--- src/rtl/intr_pkg_6801.sv ---
// ============================================================================
// intr_pkg_6801 : interrupt sequencer command type and decode helper
// Revision 1.0
// ============================================================================
`default_nettype none

package intr_pkg_6801;

  typedef enum logic [2:0] {
    cmd_latch     = 3'd0,
    cmd_ack_nmi   = 3'd1,
    cmd_ack_irq   = 3'd2,
    cmd_clear_all = 3'd3,
    cmd_arm_nmi   = 3'd4
  } intr_cmd_type;

  // Any encoding outside the defined set behaves as a no-op latch.
  function automatic intr_cmd_type decode_cmd(input logic [2:0] raw);
    case (raw)
      3'd1:    decode_cmd = cmd_ack_nmi;
      3'd2:    decode_cmd = cmd_ack_irq;
      3'd3:    decode_cmd = cmd_clear_all;
      3'd4:    decode_cmd = cmd_arm_nmi;
      default: decode_cmd = cmd_latch;
    endcase
  endfunction

endpackage

`default_nettype wire

--- src/rtl/intr_sync_6801.sv ---
// ============================================================================
// intr_sync_6801 : STAGES-deep synchroniser, resets to 1 (inactive-high line)
// Revision 1.0
// ============================================================================
`default_nettype none

module intr_sync_6801 #(
  parameter int STAGES = 2
) (
  input  logic clk,
  input  logic reset_n,
  input  logic d,
  output logic q
);

  logic [STAGES-1:0] sync_q;
  logic [STAGES-1:0] sync_d;

  always_comb begin
    sync_d = STAGES'({sync_q, d});
  end

  always_ff @(posedge clk or negedge reset_n) begin
    if (!reset_n) begin
      sync_q <= '1;
    end else begin
      sync_q <= sync_d;
    end
  end

  assign q = sync_q[STAGES-1];

endmodule

`default_nettype wire

--- src/rtl/intr_latch_6801.sv ---
// ============================================================================
// intr_latch_6801 : NMI + N_IRQ interrupt request latch with fixed priority.
// Optional INTR_NMI_ARM_EN adds an NMI arm flop set by cmd_arm_nmi.
// Revision 1.0
// ============================================================================
`default_nettype none

module intr_latch_6801
  import intr_pkg_6801::*;
#(
  parameter int               N_IRQ       = 4,
  parameter int               SYNC_STAGES = 2,
  parameter logic [N_IRQ-1:0] EDGE_MASK   = '0
) (
  input  logic                                         clk,
  input  logic                                         reset_n,
  input  logic                                         hold,
  input  logic                                         nmi_n,
  input  logic [N_IRQ-1:0]                             irq_n,
  input  logic                                         i_mask,
  input  intr_cmd_type                                 int_cmd,
  output logic                                         nmi_req,
  output logic                                         irq_req,
  output logic [((N_IRQ > 1) ? $clog2(N_IRQ) : 1)-1:0] irq_id,
  output logic [N_IRQ-1:0]                             irq_pend
);

  localparam int IDW = (N_IRQ > 1) ? $clog2(N_IRQ) : 1;

  function automatic logic [IDW-1:0] prio_enc(input logic [N_IRQ-1:0] p);
    prio_enc = '0;
    for (int i = N_IRQ - 1; i >= 0; i--) begin
      if (p[i]) prio_enc = IDW'(i);
    end
  endfunction

  logic             nmi_s;
  logic [N_IRQ-1:0] irq_s;

  intr_sync_6801 #(.STAGES(SYNC_STAGES)) u_sync_nmi (
    .clk     (clk),
    .reset_n (reset_n),
    .d       (nmi_n),
    .q       (nmi_s)
  );

  generate
    for (genvar gi = 0; gi < N_IRQ; gi++) begin : g_irq_sync
      intr_sync_6801 #(.STAGES(SYNC_STAGES)) u_sync_irq (
        .clk     (clk),
        .reset_n (reset_n),
        .d       (irq_n[gi]),
        .q       (irq_s[gi])
      );
    end
  endgenerate

  logic             nmi_hist_q, nmi_hist_d;
  logic             nmi_pend_q, nmi_pend_d;
  logic [N_IRQ-1:0] irq_hist_q, irq_hist_d;
  logic [N_IRQ-1:0] irq_pend_q, irq_pend_d;
  logic [IDW-1:0]   irq_id_w;
  logic             nmi_armed;
  intr_cmd_type     cmd;
  logic             do_ack_nmi, do_ack_irq, do_clear_all;
  logic             nmi_fall;
  logic [N_IRQ-1:0] irq_fall;

  assign irq_id_w = prio_enc(irq_pend_q);

  // Commands are only honoured outside hold.
  always_comb begin
    cmd          = decode_cmd(int_cmd);
    do_ack_nmi   = !hold && (cmd == cmd_ack_nmi);
    do_ack_irq   = !hold && (cmd == cmd_ack_irq);
    do_clear_all = !hold && (cmd == cmd_clear_all);
  end

`ifdef INTR_NMI_ARM_EN
  logic nmi_armed_q, nmi_armed_d;

  always_comb begin
    nmi_armed_d = nmi_armed_q;
    if (!hold && (cmd == cmd_arm_nmi)) nmi_armed_d = 1'b1;
  end

  always_ff @(posedge clk or negedge reset_n) begin
    if (!reset_n) begin
      nmi_armed_q <= 1'b0;
    end else begin
      nmi_armed_q <= nmi_armed_d;
    end
  end

  assign nmi_armed = nmi_armed_q;
`else
  assign nmi_armed = 1'b1;
`endif

  always_comb begin
    nmi_fall = nmi_hist_q & ~nmi_s & nmi_armed;
    irq_fall = irq_hist_q & ~irq_s & EDGE_MASK;

    nmi_hist_d = hold ? nmi_hist_q : nmi_s;
    irq_hist_d = hold ? irq_hist_q : irq_s;

    // Clear first, then set, so a fresh edge survives a same-cycle ack.
    nmi_pend_d = nmi_pend_q;
    if (!hold) begin
      if (do_ack_nmi || do_clear_all) nmi_pend_d = 1'b0;
      if (nmi_fall)                   nmi_pend_d = 1'b1;
    end

    irq_pend_d = irq_pend_q;
    if (!hold) begin
      for (int i = 0; i < N_IRQ; i++) begin
        if (EDGE_MASK[i]) begin
          if (do_clear_all || (do_ack_irq && (irq_id_w == IDW'(i)))) irq_pend_d[i] = 1'b0;
          if (irq_fall[i]) irq_pend_d[i] = 1'b1;
        end else begin
          irq_pend_d[i] = ~irq_s[i];
        end
      end
    end
  end

  always_ff @(posedge clk or negedge reset_n) begin
    if (!reset_n) begin
      nmi_hist_q <= 1'b1;
      nmi_pend_q <= 1'b0;
      irq_hist_q <= '1;
      irq_pend_q <= '0;
    end else begin
      nmi_hist_q <= nmi_hist_d;
      nmi_pend_q <= nmi_pend_d;
      irq_hist_q <= irq_hist_d;
      irq_pend_q <= irq_pend_d;
    end
  end

  assign nmi_req  = nmi_pend_q;
  assign irq_pend = irq_pend_q;
  assign irq_id   = irq_id_w;
  assign irq_req  = (|irq_pend_q) & ~i_mask;

endmodule

`default_nettype wire

--- config.mk ---
export PLATFORM = asap7
export DESIGN_NAME = intr_latch_6801
export DESIGN_NICKNAME = d
export VERILOG_FILES = /design/src/rtl/intr_pkg_6801.sv /design/src/rtl/intr_sync_6801.sv /design/src/rtl/intr_latch_6801.sv
export SDC_FILE = /design/constraint.sdc
export NUM_CORES = 1
export LEC_CHECK = 0
export ABC_AREA = 1
export BUFFER_PORTS_ARGS = -buffer_cell BUFx2_ASAP7_75t_R
export CORE_MARGIN = 1
export CORE_UTILIZATION = 49
export CORNER = BC
export DETAILED_ROUTE_END_ITERATION = 10
export GPL_TIMING_DRIVEN = 1
export PLACE_DENSITY_LB_ADDON = 0.1
export REMOVE_ABC_BUFFERS = 1
export SETUP_SLACK_MARGIN = 30.0
export SLEW_MARGIN = 15
export SYNTH_ARGS = -nofsm -noshare
export SYNTH_HDL_FRONTEND = slang
export SYNTH_SLANG_ARGS = --single-unit
--- constraint.sdc ---
# times in ps, capacitances in fF
create_clock -name clk -period 120 [get_ports clk]
set_input_delay 12 -clock clk [delete_from_list [all_inputs] [get_ports clk]]
set_output_delay 12 -clock clk [all_outputs]
set_load 5 [all_outputs]
==> impl_metrics.csv, run 1 <==
group,metric,value,unit
timing,clock_skew,2.22,ps
synth,synth_area_per_cell,0.174,um^2
setup_path,crit_buf_inv,1,
power_and_ir_drop,p_leak,0.00659,uW
timing,fin_ws,-31.2,ps
grt,grt-ovfl-total,0,
final_layout,areaGrowthSynthToFinish,70.2,%
final_layout,final_cell_count_no_fill,147,
drt,drt-total-wl,154,um
synth,yosys-top-cells-area,"DFFASRHQNx1, INVx1, NOR2x1",
synth,synth_xor_area_frac,0,
power_and_ir_drop,pwr-share-clk,0.297,
setup_path,endpoint_kind,"output pin",
cts,clkSinkCount,16,
synth,ys_seq_elements,16,
placement,dp.cells,115,
timing,max_freq,6610,MHz
die,initial_core_util,0.518,
final_layout,nets,130,
cts,clkLatencyLatePin,32,ps
run_status,status,"finished with violations",
synth,syn_area,8.72,um^2
die,fp.dieArea,38.7,um^2
power_and_ir_drop,ir_drop,8920,uV
cts,cts_root_buf,"BUFx2",
drt,dr.pass1.iters,2,
run,cap_violations,0,
placement,place_hpwl,91.3,um
placement,place.gp.congestion,0.469,
run_status,failed_checks,"setup timing",
cts,cts_buffers,3,
synth,synth_compound_area_frac,0.0936,
synth,synth-simple-area-share,0.127,
power_and_ir_drop,pwr-share-seq,0.411,
die,die_w,6.22,um
synth,yosys.area_share.adder,0,
cts,cts_tree,"done",
power_and_ir_drop,p_int,316,uW
die,pin_count,20,
timing,totalNegativeSetupSlack,-145,ps
grt,track_usage,0.0562,
setup_path,path_class,"reg2out",
synth,netlist_instances,50,
grt,grt_pass1_vias,633,
timing,hold_viol_final,0,
final_layout,final_common_cell,"BUFx2",
power_and_ir_drop,sw_frac_of_total,0.295,
die,fp-row-count,15,
setup_path,cp_cell_sequence,"NAND2x1 -> AND3x1 -> BUFx3",
synth,synth_area_leader_cell,"DFFASRHQNx1",
synth,synth_comb_area_leader,"simple AND/OR/NAND/NOR gates",
setup_path,start_kind,"flop",
timing,worst_pin_slew,50.9,ps
grt,grt_start_max_net_pins,13,
cts,cts-htree-levels,1,
timing,finalMaxSlewViolations,0,
setup_path,cp_max_fo,3,
drt,drc_errors,0,
drt,via_count,638,
setup_path,max_stage_delay,52,ps
timing,relSlewSlack,0.841,
cts,clkTransAtPathRegs,20,ps
timing,rsz0062_at_grt,"yes",
hold_path,hold_class,"in2reg",
die,die_h,6.22,um
drt,drt-initial-drc-count,21,
drt,drtAntennaViolNets,0,
setup_path,path_delay_family,"flip-flops",
timing,min_period_over_period,1.26,
final_layout,antennaDiodeCount,0,
synth,ys_seq_area_frac,0.696,
cts,clk_path_buf_depth,2,
drt,vias_per_cell,4.34,
timing,period_needed,151,ps
power_and_ir_drop,p_per_area,30200,nW/um^2
synth,ys_types,14,
grt,grt_pass1_wl,245,um
placement,port_buffers,18,
timing,report.final.setup_viol,7,
drt,avgRoutedWirePerCell,1.05,um
synth,synth_warnings,1,
power_and_ir_drop,p_sw,132,uW
setup_path,cp.required,108,ps
setup_path,cp_slowest_cell,"DFFASRHQNx1",
final_layout,layout_common_cells,"BUFx2, DFFASRHQNx1, TIEHIx1",
synth,synth_top_area_frac,0.696,
final_layout,drive_above_1_share,0.538,
die,core_area,16.8,um^2
setup_path,critPathArrivalTime,139,ps
power_and_ir_drop,combPwrFrac,0.292,
synth_stat cells:
| master | n |
|---|---|
| TIEHIx1 | 1 |
| OA21x2 | 2 |
| INVx2 | 1 |
| AND3x1 | 1 |
| DFFASRHQNx1 | 16 |
| INVx1 | 12 |
| NOR2x1 | 6 |
| NOR3x1 | 1 |
| NAND3x1 | 1 |
| NAND2x1 | 2 |
| AO21x2 | 4 |
| INVx5 | 1 |
| AO21x1 | 1 |
| OAI21x1 | 1 |
area by class of cell:
type / instances / area (um^2)
Fill cell: 70 / 2.00
Multi-Input combinational cell: 19 / 1.98
Inverter: 14 / 0.714
Tap cell: 30 / 0.875
Tie cell: 16 / 0.700
Sequential cell: 16 / 6.07
Clock buffer: 4 / 0.394
Timing Repair Buffer: 48 / 4.11
registers in the layout (all words and copies together) (netlist names):
signal / count
g_irq_sync.u_sync_irq.sync_q: 8
nmi_req: 1
irq_pend: 4
u_sync_nmi.sync_q: 2
nmi_hist_q: 1
routing by layer:
layer / routed length (um) / global-route usage / vias to the layer above
M3: 81 / 0.116 / 43
M5: 8 / 0.0404 / 0
M1: - / - / 263
M2: 42 / 0.0858 / 324
M6: 0 / 0 / 0
M7: 0 / 0 / -
M4: 21 / 0.0359 / 8
path summary, 6_finish.rpt:
path                                                    start                                 end  slack (ps)  depth (start not counted)
min                                                  irq_n[3]  g_irq_sync[3].u_sync_irq.sync_q[0]           1                          3
min reg2reg                g_irq_sync[1].u_sync_irq.sync_q[0]  g_irq_sync[1].u_sync_irq.sync_q[1]          30                          1
max                                               irq_pend[3]                           irq_id[1]         -31                          3
max in group asynchronous                             reset_n                         irq_pend[2]          73                          4
min in group asynchronous                             reset_n  g_irq_sync[1].u_sync_irq.sync_q[1]           9                          3
max reg2reg                                       irq_pend[0]                         irq_pend[0]           4                          4
tightest hold or removal path: stages:
cell and delay (ps):
BUFx2 11, BUFx2 12, BUFx2 13
power groups by stage:
stage / combinational [uW] / clock, uW / sequential (uW)
2_1_floorplan: 49.8 / 0 / 189
3_3_place_gp: 81.0 / 0 / 189
3_5_place_dp: 81.8 / 0 / 189
4_1_cts: 119 / 135 / 184
5_1_grt: 136 / 139 / 185
6_report: 131 / 133 / 184
kinds of logic after synthesis:
| group | Yosys count |
|---|---|
| DFF | 16 |
| buffers and inverters | 14 |
| other | 1 |
| AOI/OAI and AO/OA | 8 |
| and+or+nand+nor | 11 |
what timing repair did:
item,CTS,global route
pin swaps,2,3
gates resized for setup,19,3
hold buffers,19,1
hold endpoints to repair,23,1
setup endpoints to repair,10,12
setup buffers,5,3
per-stage QoR:
stage               total power, uW  hold WS [ps]  instance area [um^2]   util  worst slack, ps
finish                          448          1.35                  14.8  0.881            -31.2
global route                    460          1.16                  14.8  0.881            -34.7
detailed placement              271          13.1                  11.7  0.697             3.24
CTS                             437        0.0876                  14.4  0.853            -29.0
global placement                270          13.1                  11.7  0.697             3.73
floorplan                       239         -13.8                  9.37      -             5.75
No activity file was read; power rests on OpenSTA's default activity.
==> inputs of run 2 (changes only) <==
==> constraint.sdc (replaced) <==
# times in ps, capacitances in fF
create_clock -name clk -period 120 [get_ports clk]
set_input_delay 0 -clock clk [delete_from_list [all_inputs] [get_ports clk]]
set_output_delay 0 -clock clk [all_outputs]
set_load 10 [all_outputs]
==> run 2 against run 1 <==
The run still ends with setup timing unresolved. Non-clock buffer count up 6. Maximum frequency is 6.9% higher. Clock power barely moved. Clock skew grew 0.51 ps. Critical endpoint is now irq_id[0]. Largest power group unchanged.
==> impl_metrics.csv, run 2 (synthesized netlist as in run 1, its figures left out) <==
group,metric,value,unit
run_status,status,"finished with violations",
run_status,failed_checks,"setup timing",
setup_path,r2r_cells,4,
power_and_ir_drop,ir_drop,10500,uV
die,initial_core_util,0.518,
die,fp-row-count,15,
timing,fin_ws,-21.5,ps
final_layout,regMostFlops,"g_irq_sync.u_sync_irq.sync_q",
setup_path,rrSetupSlack,2,ps
final_layout,areaGrowthSynthToFinish,75.6,%
cts,cts_tree,"done",
drt,via_count,674,
setup_path,start_kind,"flop",
die,die_w,6.22,um
cts,cts_root_buf,"BUFx2",
setup_path,startpoint,"irq_pend[2]",
setup_path,cp_cell_sequence,"INVx2 -> NOR2x1 -> OA21x2 -> BUFx6f",
final_layout,drive_above_1_share,0.553,
setup_path,cp.required,120,ps
setup_path,cp_slowest_cell,"DFFASRHQNx1",
timing,min_period_over_period,1.18,
drt,drtAntennaViolNets,0,
setup_path,r2r-start,"irq_pend[0]",
die,pin_count,20,
setup_path,cp_max_fo,3,
hold_path,holdPathStages,4,
placement,place_hpwl,87.2,um
die,die_h,6.22,um
placement,port_buffers,18,
setup_path,crit_buf_inv,2,
placement,dp.cells,114,
timing,relSlewSlack,0.808,
final_layout,layout_common_cells,"BUFx2, DFFASRHQNx1, TIEHIx1",
final_layout,largest_reg_flops,8,
placement,place.gp.congestion,0.469,
setup_path,critPathArrivalTime,142,ps
drt,avgRoutedWirePerCell,1.08,um
die,fp.dieArea,38.7,um^2
drt,dr.pass1.iters,2,
grt,grt_pass1_vias,711,
timing,period_needed,142,ps
timing,worst_pin_slew,61.4,ps
final_layout,final_common_cell,"BUFx2",
timing,rsz0062_at_grt,"yes",
cts,cts_buffers,3,
grt,grt-ovfl-total,0,
cts,cts-htree-levels,1,
final_layout,nets,136,
cts,clk_path_buf_depth,2,
timing,hold_viol_final,0,
hold_path,hold_class,"in2reg",
setup_path,path_class,"reg2out",
drt,vias_per_cell,4.41,
timing,report.final.setup_viol,7,
cts,clkSinkCount,16,
grt,grt_start_max_net_pins,17,
final_layout,antennaDiodeCount,0,
die,core_area,16.8,um^2
setup_path,worstReg2RegEnd,"irq_pend[0]",
drt,drc_errors,0,
drt,drt-initial-drc-count,10,
power_and_ir_drop,p_leak,0.00688,uW
final_layout,post-route-util,0.909,
setup_path,path_depth,4,
timing,clock_skew,2.73,ps
timing,finalMaxSlewViolations,0,
setup_path,path_delay_family,"flip-flops",
drt,drt-total-wl,166,um
final_layout,final_cell_count_no_fill,153,
grt,track_usage,0.0596,
cts,clkTransAtPathRegs,19,ps
power_and_ir_drop,p_per_area,31000,nW/um^2
grt,grt_pass1_wl,273,um
cts,clkLatencyLatePin,32,ps
setup_path,max_stage_delay,52,ps
run,cap_violations,0,
setup_path,endpoint_kind,"output pin",
timing,max_freq,7070,MHz
setup_path,crit_end,"irq_id[0]",
-- run 2: worst min path at each step --
stage | start | slack [ps] | endpoint
global route | irq_n[2] | 1 | g_irq_sync[2].u_sync_irq.sync_q[0]
finish | irq_n[2] | 2 | g_irq_sync[2].u_sync_irq.sync_q[0]
CTS | irq_n[3] | 0.2 | g_irq_sync[3].u_sync_irq.sync_q[0]
global placement | irq_n[3] | 1 | g_irq_sync[3].u_sync_irq.sync_q[0]
detailed placement | irq_n[1] | 1 | g_irq_sync[1].u_sync_irq.sync_q[0]
floorplan | reset_n | -26 | g_irq_sync[0].u_sync_irq.sync_q[0]
-- run 2: area by class of cell --
type / instances / area, um^2
fillers: 63 / 1.53
repair buffers: 54 / 4.64
well taps: 30 / 0.875
clock buffers: 4 / 0.394
inverters: 14 / 0.714
multi-input cells: 19 / 1.92
flip-flops and latches: 16 / 6.07
tie cells: 16 / 0.700
-- run 2: routing by layer --
| layer | vias to the layer above | GRT usage | routed length, um |
|---|---|---|---|
| M5 | 0 | 0.0249 | 6 |
| M6 | 0 | 0 | 0 |
| M4 | 8 | 0.0371 | 19 |
| M1 | 275 | - | - |
| M7 | - | 0 | 0 |
| M2 | 352 | 0.0941 | 54 |
| M3 | 39 | 0.135 | 86 |
-- run 2: power by group --
part,internal (uW),switching [uW]
clock,71.1,61.4
sequential,174,9.99
combinational,74.7,82.6
total,320,154
-- run 2: stage by stage --
step / setup slack (ps) / total power, uW / instance area (um^2) / hold slack [ps] / setup TNS [ps]
after floorplan: -6.13 / 260 / 9.37 / -25.8 / -6.13
after global placement: 9.25 / 289 / 11.6 / 1.05 / 0
after detailed placement: 7.87 / 290 / 11.6 / 1.12 / 0
after CTS: -20.7 / 471 / 15.1 / 0.180 / -66.1
after global routing: -27.0 / 488 / 15.3 / 0.983 / -112
final: -21.5 / 474 / 15.3 / 1.60 / -77.2
-- run 2: what timing repair did --
action                     CTS  global route
hold endpoints to repair    27             1
cloned                       0             0
resized for setup           26             0
hold buffers                27             1
pin swaps                    2             0
setup endpoints to repair   10            12
setup buffers                6             1
-- run 2: worst register-to-register path, delay by kind of cell (launching register included) --
family	cells	stage delay, ps
AO/OA/AOI/OAI	1	12
AND/OR/NAND/NOR	1	7
buffers and inverters	2	34
flip-flops	1	54
==> inputs of run 3 (changes only) <==
--- a/config.mk
+++ b/config.mk
@@ -7,11 +7,14 @@
 export LEC_CHECK = 0
 export ABC_AREA = 1
 export BUFFER_PORTS_ARGS = -buffer_cell BUFx2_ASAP7_75t_R
+export CELL_PAD_IN_SITES_DETAIL_PLACEMENT = 2
+export CELL_PAD_IN_SITES_GLOBAL_PLACEMENT = 2
 export CORE_MARGIN = 1
-export CORE_UTILIZATION = 49
+export CORE_UTILIZATION = 33
 export CORNER = BC
 export DETAILED_ROUTE_END_ITERATION = 10
 export GPL_TIMING_DRIVEN = 1
+export MAX_ROUTING_LAYER = M5
 export PLACE_DENSITY_LB_ADDON = 0.1
 export REMOVE_ABC_BUFFERS = 1
 export SETUP_SLACK_MARGIN = 30.0
==> run 3 against run 2 <==
The run now fails in global routing (5_1_grt). Synthesized cell count unchanged. Synthesized area unchanged.
==> impl_metrics.csv, run 3 <==
group,metric,value,unit
run_status,status,"aborted with a tool error",
run_status,haltStage,"global routing (5_1_grt)",
run_status,error,"[ERROR DPL-0033] detailed placement checks failed during check placement.",
synth,ys_seq_elements,16,
synth,synth.most_common_cell,"DFFASRHQNx1",
die,die_w,7.14,um
synth,netlist_instances,50,
cts,cts_buffers,3,
cts,clkSinkCount,16,
synth,synth_area_leader_cell,"DFFASRHQNx1",
timing,worstEndpointGrtRepair,"irq_id[1]",
die,pin_count,20,
grt,grt_start_max_net_pins,17,
placement,place.gp.congestion,0.498,
synth,ys_seq_area_frac,0.696,
placement,place_hpwl,101,um
synth,synth_warnings,1,
cts,cts_root_buf,"BUFx2",
cts,clk_path_buf_depth,2,
synth,ys_async_sr_fraction,1.00,
die,initial_core_util,0.353,
die,die_h,7.14,um
synth,yosys-top-cells-area,"DFFASRHQNx1, INVx1, NOR2x1",
placement,dp_slack,7.42,ps
synth,synth-main-ff-cell,"DFFASRHQNx1",
synth,synth_top_area_frac,0.696,
synth,yosys-top-cells-count,"DFFASRHQNx1, INVx1, NOR2x1",
synth,synth_area_per_cell,0.174,um^2
die,fp-row-count,18,
placement,port_buffers,18,
synth,syn_area,8.72,um^2
timing,worst_path_end_type,"primary output",
cts,cts-htree-levels,1,
synth,ys_types,14,
==> run 3: cell counts after synthesis <==
Identical to the previous run, type by type.
==> run 3: cell families after synthesis <==
| group | Yosys count | share of synthesized area |
|---|---|---|
| AOI/OAI and AO/OA | 8 | 0.0936 |
| buffers and inverters | 14 | 0.0786 |
| DFF | 16 | 0.696 |
| other | 1 | 0.00502 |
| and+or+nand+nor | 11 | 0.127 |
==> run 3: per-stage QoR <==
step	std cells	hold slack, ps	instance area (um^2)
after floorplan	65	-25.8	9.37
after CTS	152	0.396	14.9
after global placement	120	1.04	11.8
after detailed placement	120	1.12	11.8
==> run 3: repair_timing <==
action	in CTS
endpoints found under the setup margin	10
endpoints found under the hold margin	27
setup buffers	6
resized for setup	26
hold buffers	23
pin swaps	2
==> inputs of run 4 (changes only) <==
--- a/config.mk
+++ b/config.mk
@@ -7,17 +7,13 @@
 export LEC_CHECK = 0
 export ABC_AREA = 1
 export BUFFER_PORTS_ARGS = -buffer_cell BUFx2_ASAP7_75t_R
-export CELL_PAD_IN_SITES_DETAIL_PLACEMENT = 2
-export CELL_PAD_IN_SITES_GLOBAL_PLACEMENT = 2
-export CORE_MARGIN = 1
-export CORE_UTILIZATION = 33
+export CORE_AREA = 1 1 9.1 9.3
 export CORNER = BC
 export DETAILED_ROUTE_END_ITERATION = 10
+export DIE_AREA = 0 0 10.1 10.3
 export GPL_TIMING_DRIVEN = 1
-export MAX_ROUTING_LAYER = M5
-export PLACE_DENSITY_LB_ADDON = 0.1
+export PLACE_DENSITY_LB_ADDON = 0.15
 export REMOVE_ABC_BUFFERS = 1
-export SETUP_SLACK_MARGIN = 30.0
 export SLEW_MARGIN = 15
 export SYNTH_ARGS = -nofsm -noshare
 export SYNTH_HDL_FRONTEND = slang
==> run 4 against run 3 <==
The flow now finishes, with violations (setup timing).
==> impl_metrics.csv, run 4 (synthesized netlist as in run 1, its figures left out) <==
group,metric,value,unit
grt,grt-ovfl-total,0,
timing,finalMaxSlewViolations,0,
grt,grt_pass1_wl,267,um
drt,wl_m4,19,um
cts,clkLatencyLatePin,32,ps
drt,avgRoutedWirePerCell,0.804,um
drt,drt-total-wl,148,um
drt,drt-initial-drc-count,2,
setup_path,endpoint_kind,"output pin",
final_layout,areaGrowthSynthToFinish,85.6,%
timing,hold_viol_final,0,
cts,clkTransAtPathRegs,20,ps
die,pin_count,20,
die,fp.dieArea,104,um^2
die,core_area,65.2,um^2
final_layout,layout_common_cells,"BUFx2, DFFASRHQNx1, TIEHIx1",
die,die_w,10.1,um
hold_path,worstHoldStart,"hold",
cts,cts_buffers,3,
run_status,failed_checks,"setup timing",
setup_path,rrSetupSlack,6,ps
final_layout,drive_above_1_share,0.556,
timing,report.final.setup_viol,7,
power_and_ir_drop,ir_drop,4570,uV
timing,clock_skew,2.23,ps
cts,cts_tree,"done",
cts,cts_root_buf,"BUFx2",
hold_path,holdPathStages,4,
final_layout,stdcell_area,16.2,um^2
final_layout,final_common_cell,"BUFx2",
drt,via_count,642,
drt,vias_per_cell,3.49,
setup_path,cp.required,120,ps
hold_path,worstHoldEndpoint,"nmi_hist_q",
final_layout,largest_reg_flops,8,
grt,grt_pass1_vias,700,
final_layout,final_cell_count_no_fill,184,
setup_path,start_kind,"flop",
cts,clkSinkCount,16,
setup_path,cp_max_fo,3,
final_layout,regMostFlops,"g_irq_sync.u_sync_irq.sync_q",
die,die_h,10.3,um
setup_path,r2r-start,"irq_pend[3]",
power_and_ir_drop,p_leak,0.00684,uW
placement,dp.cells,144,
cts,clk_path_buf_depth,2,
timing,fin_ws,-19.2,ps
drt,drtAntennaViolNets,0,
drt,drt-m2-wl,59,um
placement,place.gp.congestion,0.486,
timing,min_period_over_period,1.16,
setup_path,r2r_cells,4,
placement,place_hpwl,98.7,um
drt,dr.pass1.iters,2,
die,initial_core_util,0.134,
final_layout,nets,137,
run,cap_violations,0,
drt,m3_length,65,um
cts,cts-htree-levels,1,
drt,drc_errors,0,
run_status,status,"finished with violations",
hold_path,hold_class,"in2reg",
die,fp-row-count,30,
timing,worst_pin_slew,62.7,ps
placement,place_area,12.5,um^2
setup_path,critPathArrivalTime,139,ps
power_and_ir_drop,p_per_area,29100,nW/um^2
timing,max_freq,7180,MHz
setup_path,worstReg2RegEnd,"irq_pend[3]",
timing,rsz0062_at_grt,"yes",
final_layout,antennaDiodeCount,0,
timing,period_needed,139,ps
placement,port_buffers,18,
setup_path,path_class,"reg2out",
timing,relSlewSlack,0.804,
final_layout,num-fill-cells,320,
drt,top_layer,"M5",
grt,track_usage,0.0202,
grt,grt_start_max_net_pins,17,
## run 4: through the flow
step | worst slack, ps | util | hold slack, ps | setup TNS, ps | total power (uW)
2_1_floorplan | -6.13 | - | -25.8 | -6.13 | 260
3_3_place_gp | 7.89 | 0.192 | 1.08 | 0 | 291
3_5_place_dp | 7.39 | 0.192 | 1.11 | 0 | 291
4_1_cts | -21.2 | 0.245 | 4.74 | -68.2 | 471
5_1_grt | -24.3 | 0.248 | 5.22 | -99.0 | 489
6_report | -19.2 | 0.248 | 5.66 | -64.4 | 471
## run 4: routing by layer
metal	GRT usage	vias up
M5	0.00715	0
M2	0.0362	325
M7	0	-
M6	0	0
M4	0.0175	8
M3	0.0389	32
M1	-	277
## run 4: report_power, final
part | total (uW) | internal, uW | switching [uW]
sequential | 183 | 174 | 9.10
clock | 134 | 71.1 | 62.7
combinational | 154 | 73.1 | 81.0
total | 471 | 318 | 153
## run 4: repair_timing
item / 4_1_cts / 5_1_grt
resized for setup: 21 / 2
hold buffers: 29 / 0
pin swaps: 3 / 0
gates cloned: 0 / 0
endpoints found under the hold margin: 27 / 0
setup endpoints to repair: 7 / 8
setup buffers: 5 / 2
## run 4: worst max-delay path by stage
stage                     start   endpoint  cells after the start
floorplan           irq_pend[1]  irq_id[0]                      2
global placement    irq_pend[2]  irq_id[1]                      3
detailed placement  irq_pend[2]  irq_id[1]                      3
CTS                 irq_pend[3]  irq_id[1]                      3
global route        irq_pend[3]  irq_id[1]                      3
finish              irq_pend[3]  irq_id[1]                      3
## run 4: layout make-up
| cell class | count | area [um^2] | area share |
|---|---|---|---|
| tie cells | 16 | 0.700 | 0.0432 |
| repair buffers | 55 | 4.64 | 0.286 |
| clock buffers | 4 | 0.394 | 0.0243 |
| multi-input cells | 19 | 1.92 | 0.119 |
| well taps | 60 | 1.75 | 0.108 |
| flip-flops and latches | 16 | 6.07 | 0.375 |
| inverters | 14 | 0.714 | 0.0441 |
## run 4: critical path: stages, from the launching register on
cell and delay, ps:
DFFASRHQNx1 52, NAND2x1 17, AND3x1 21, BUFx6f 17
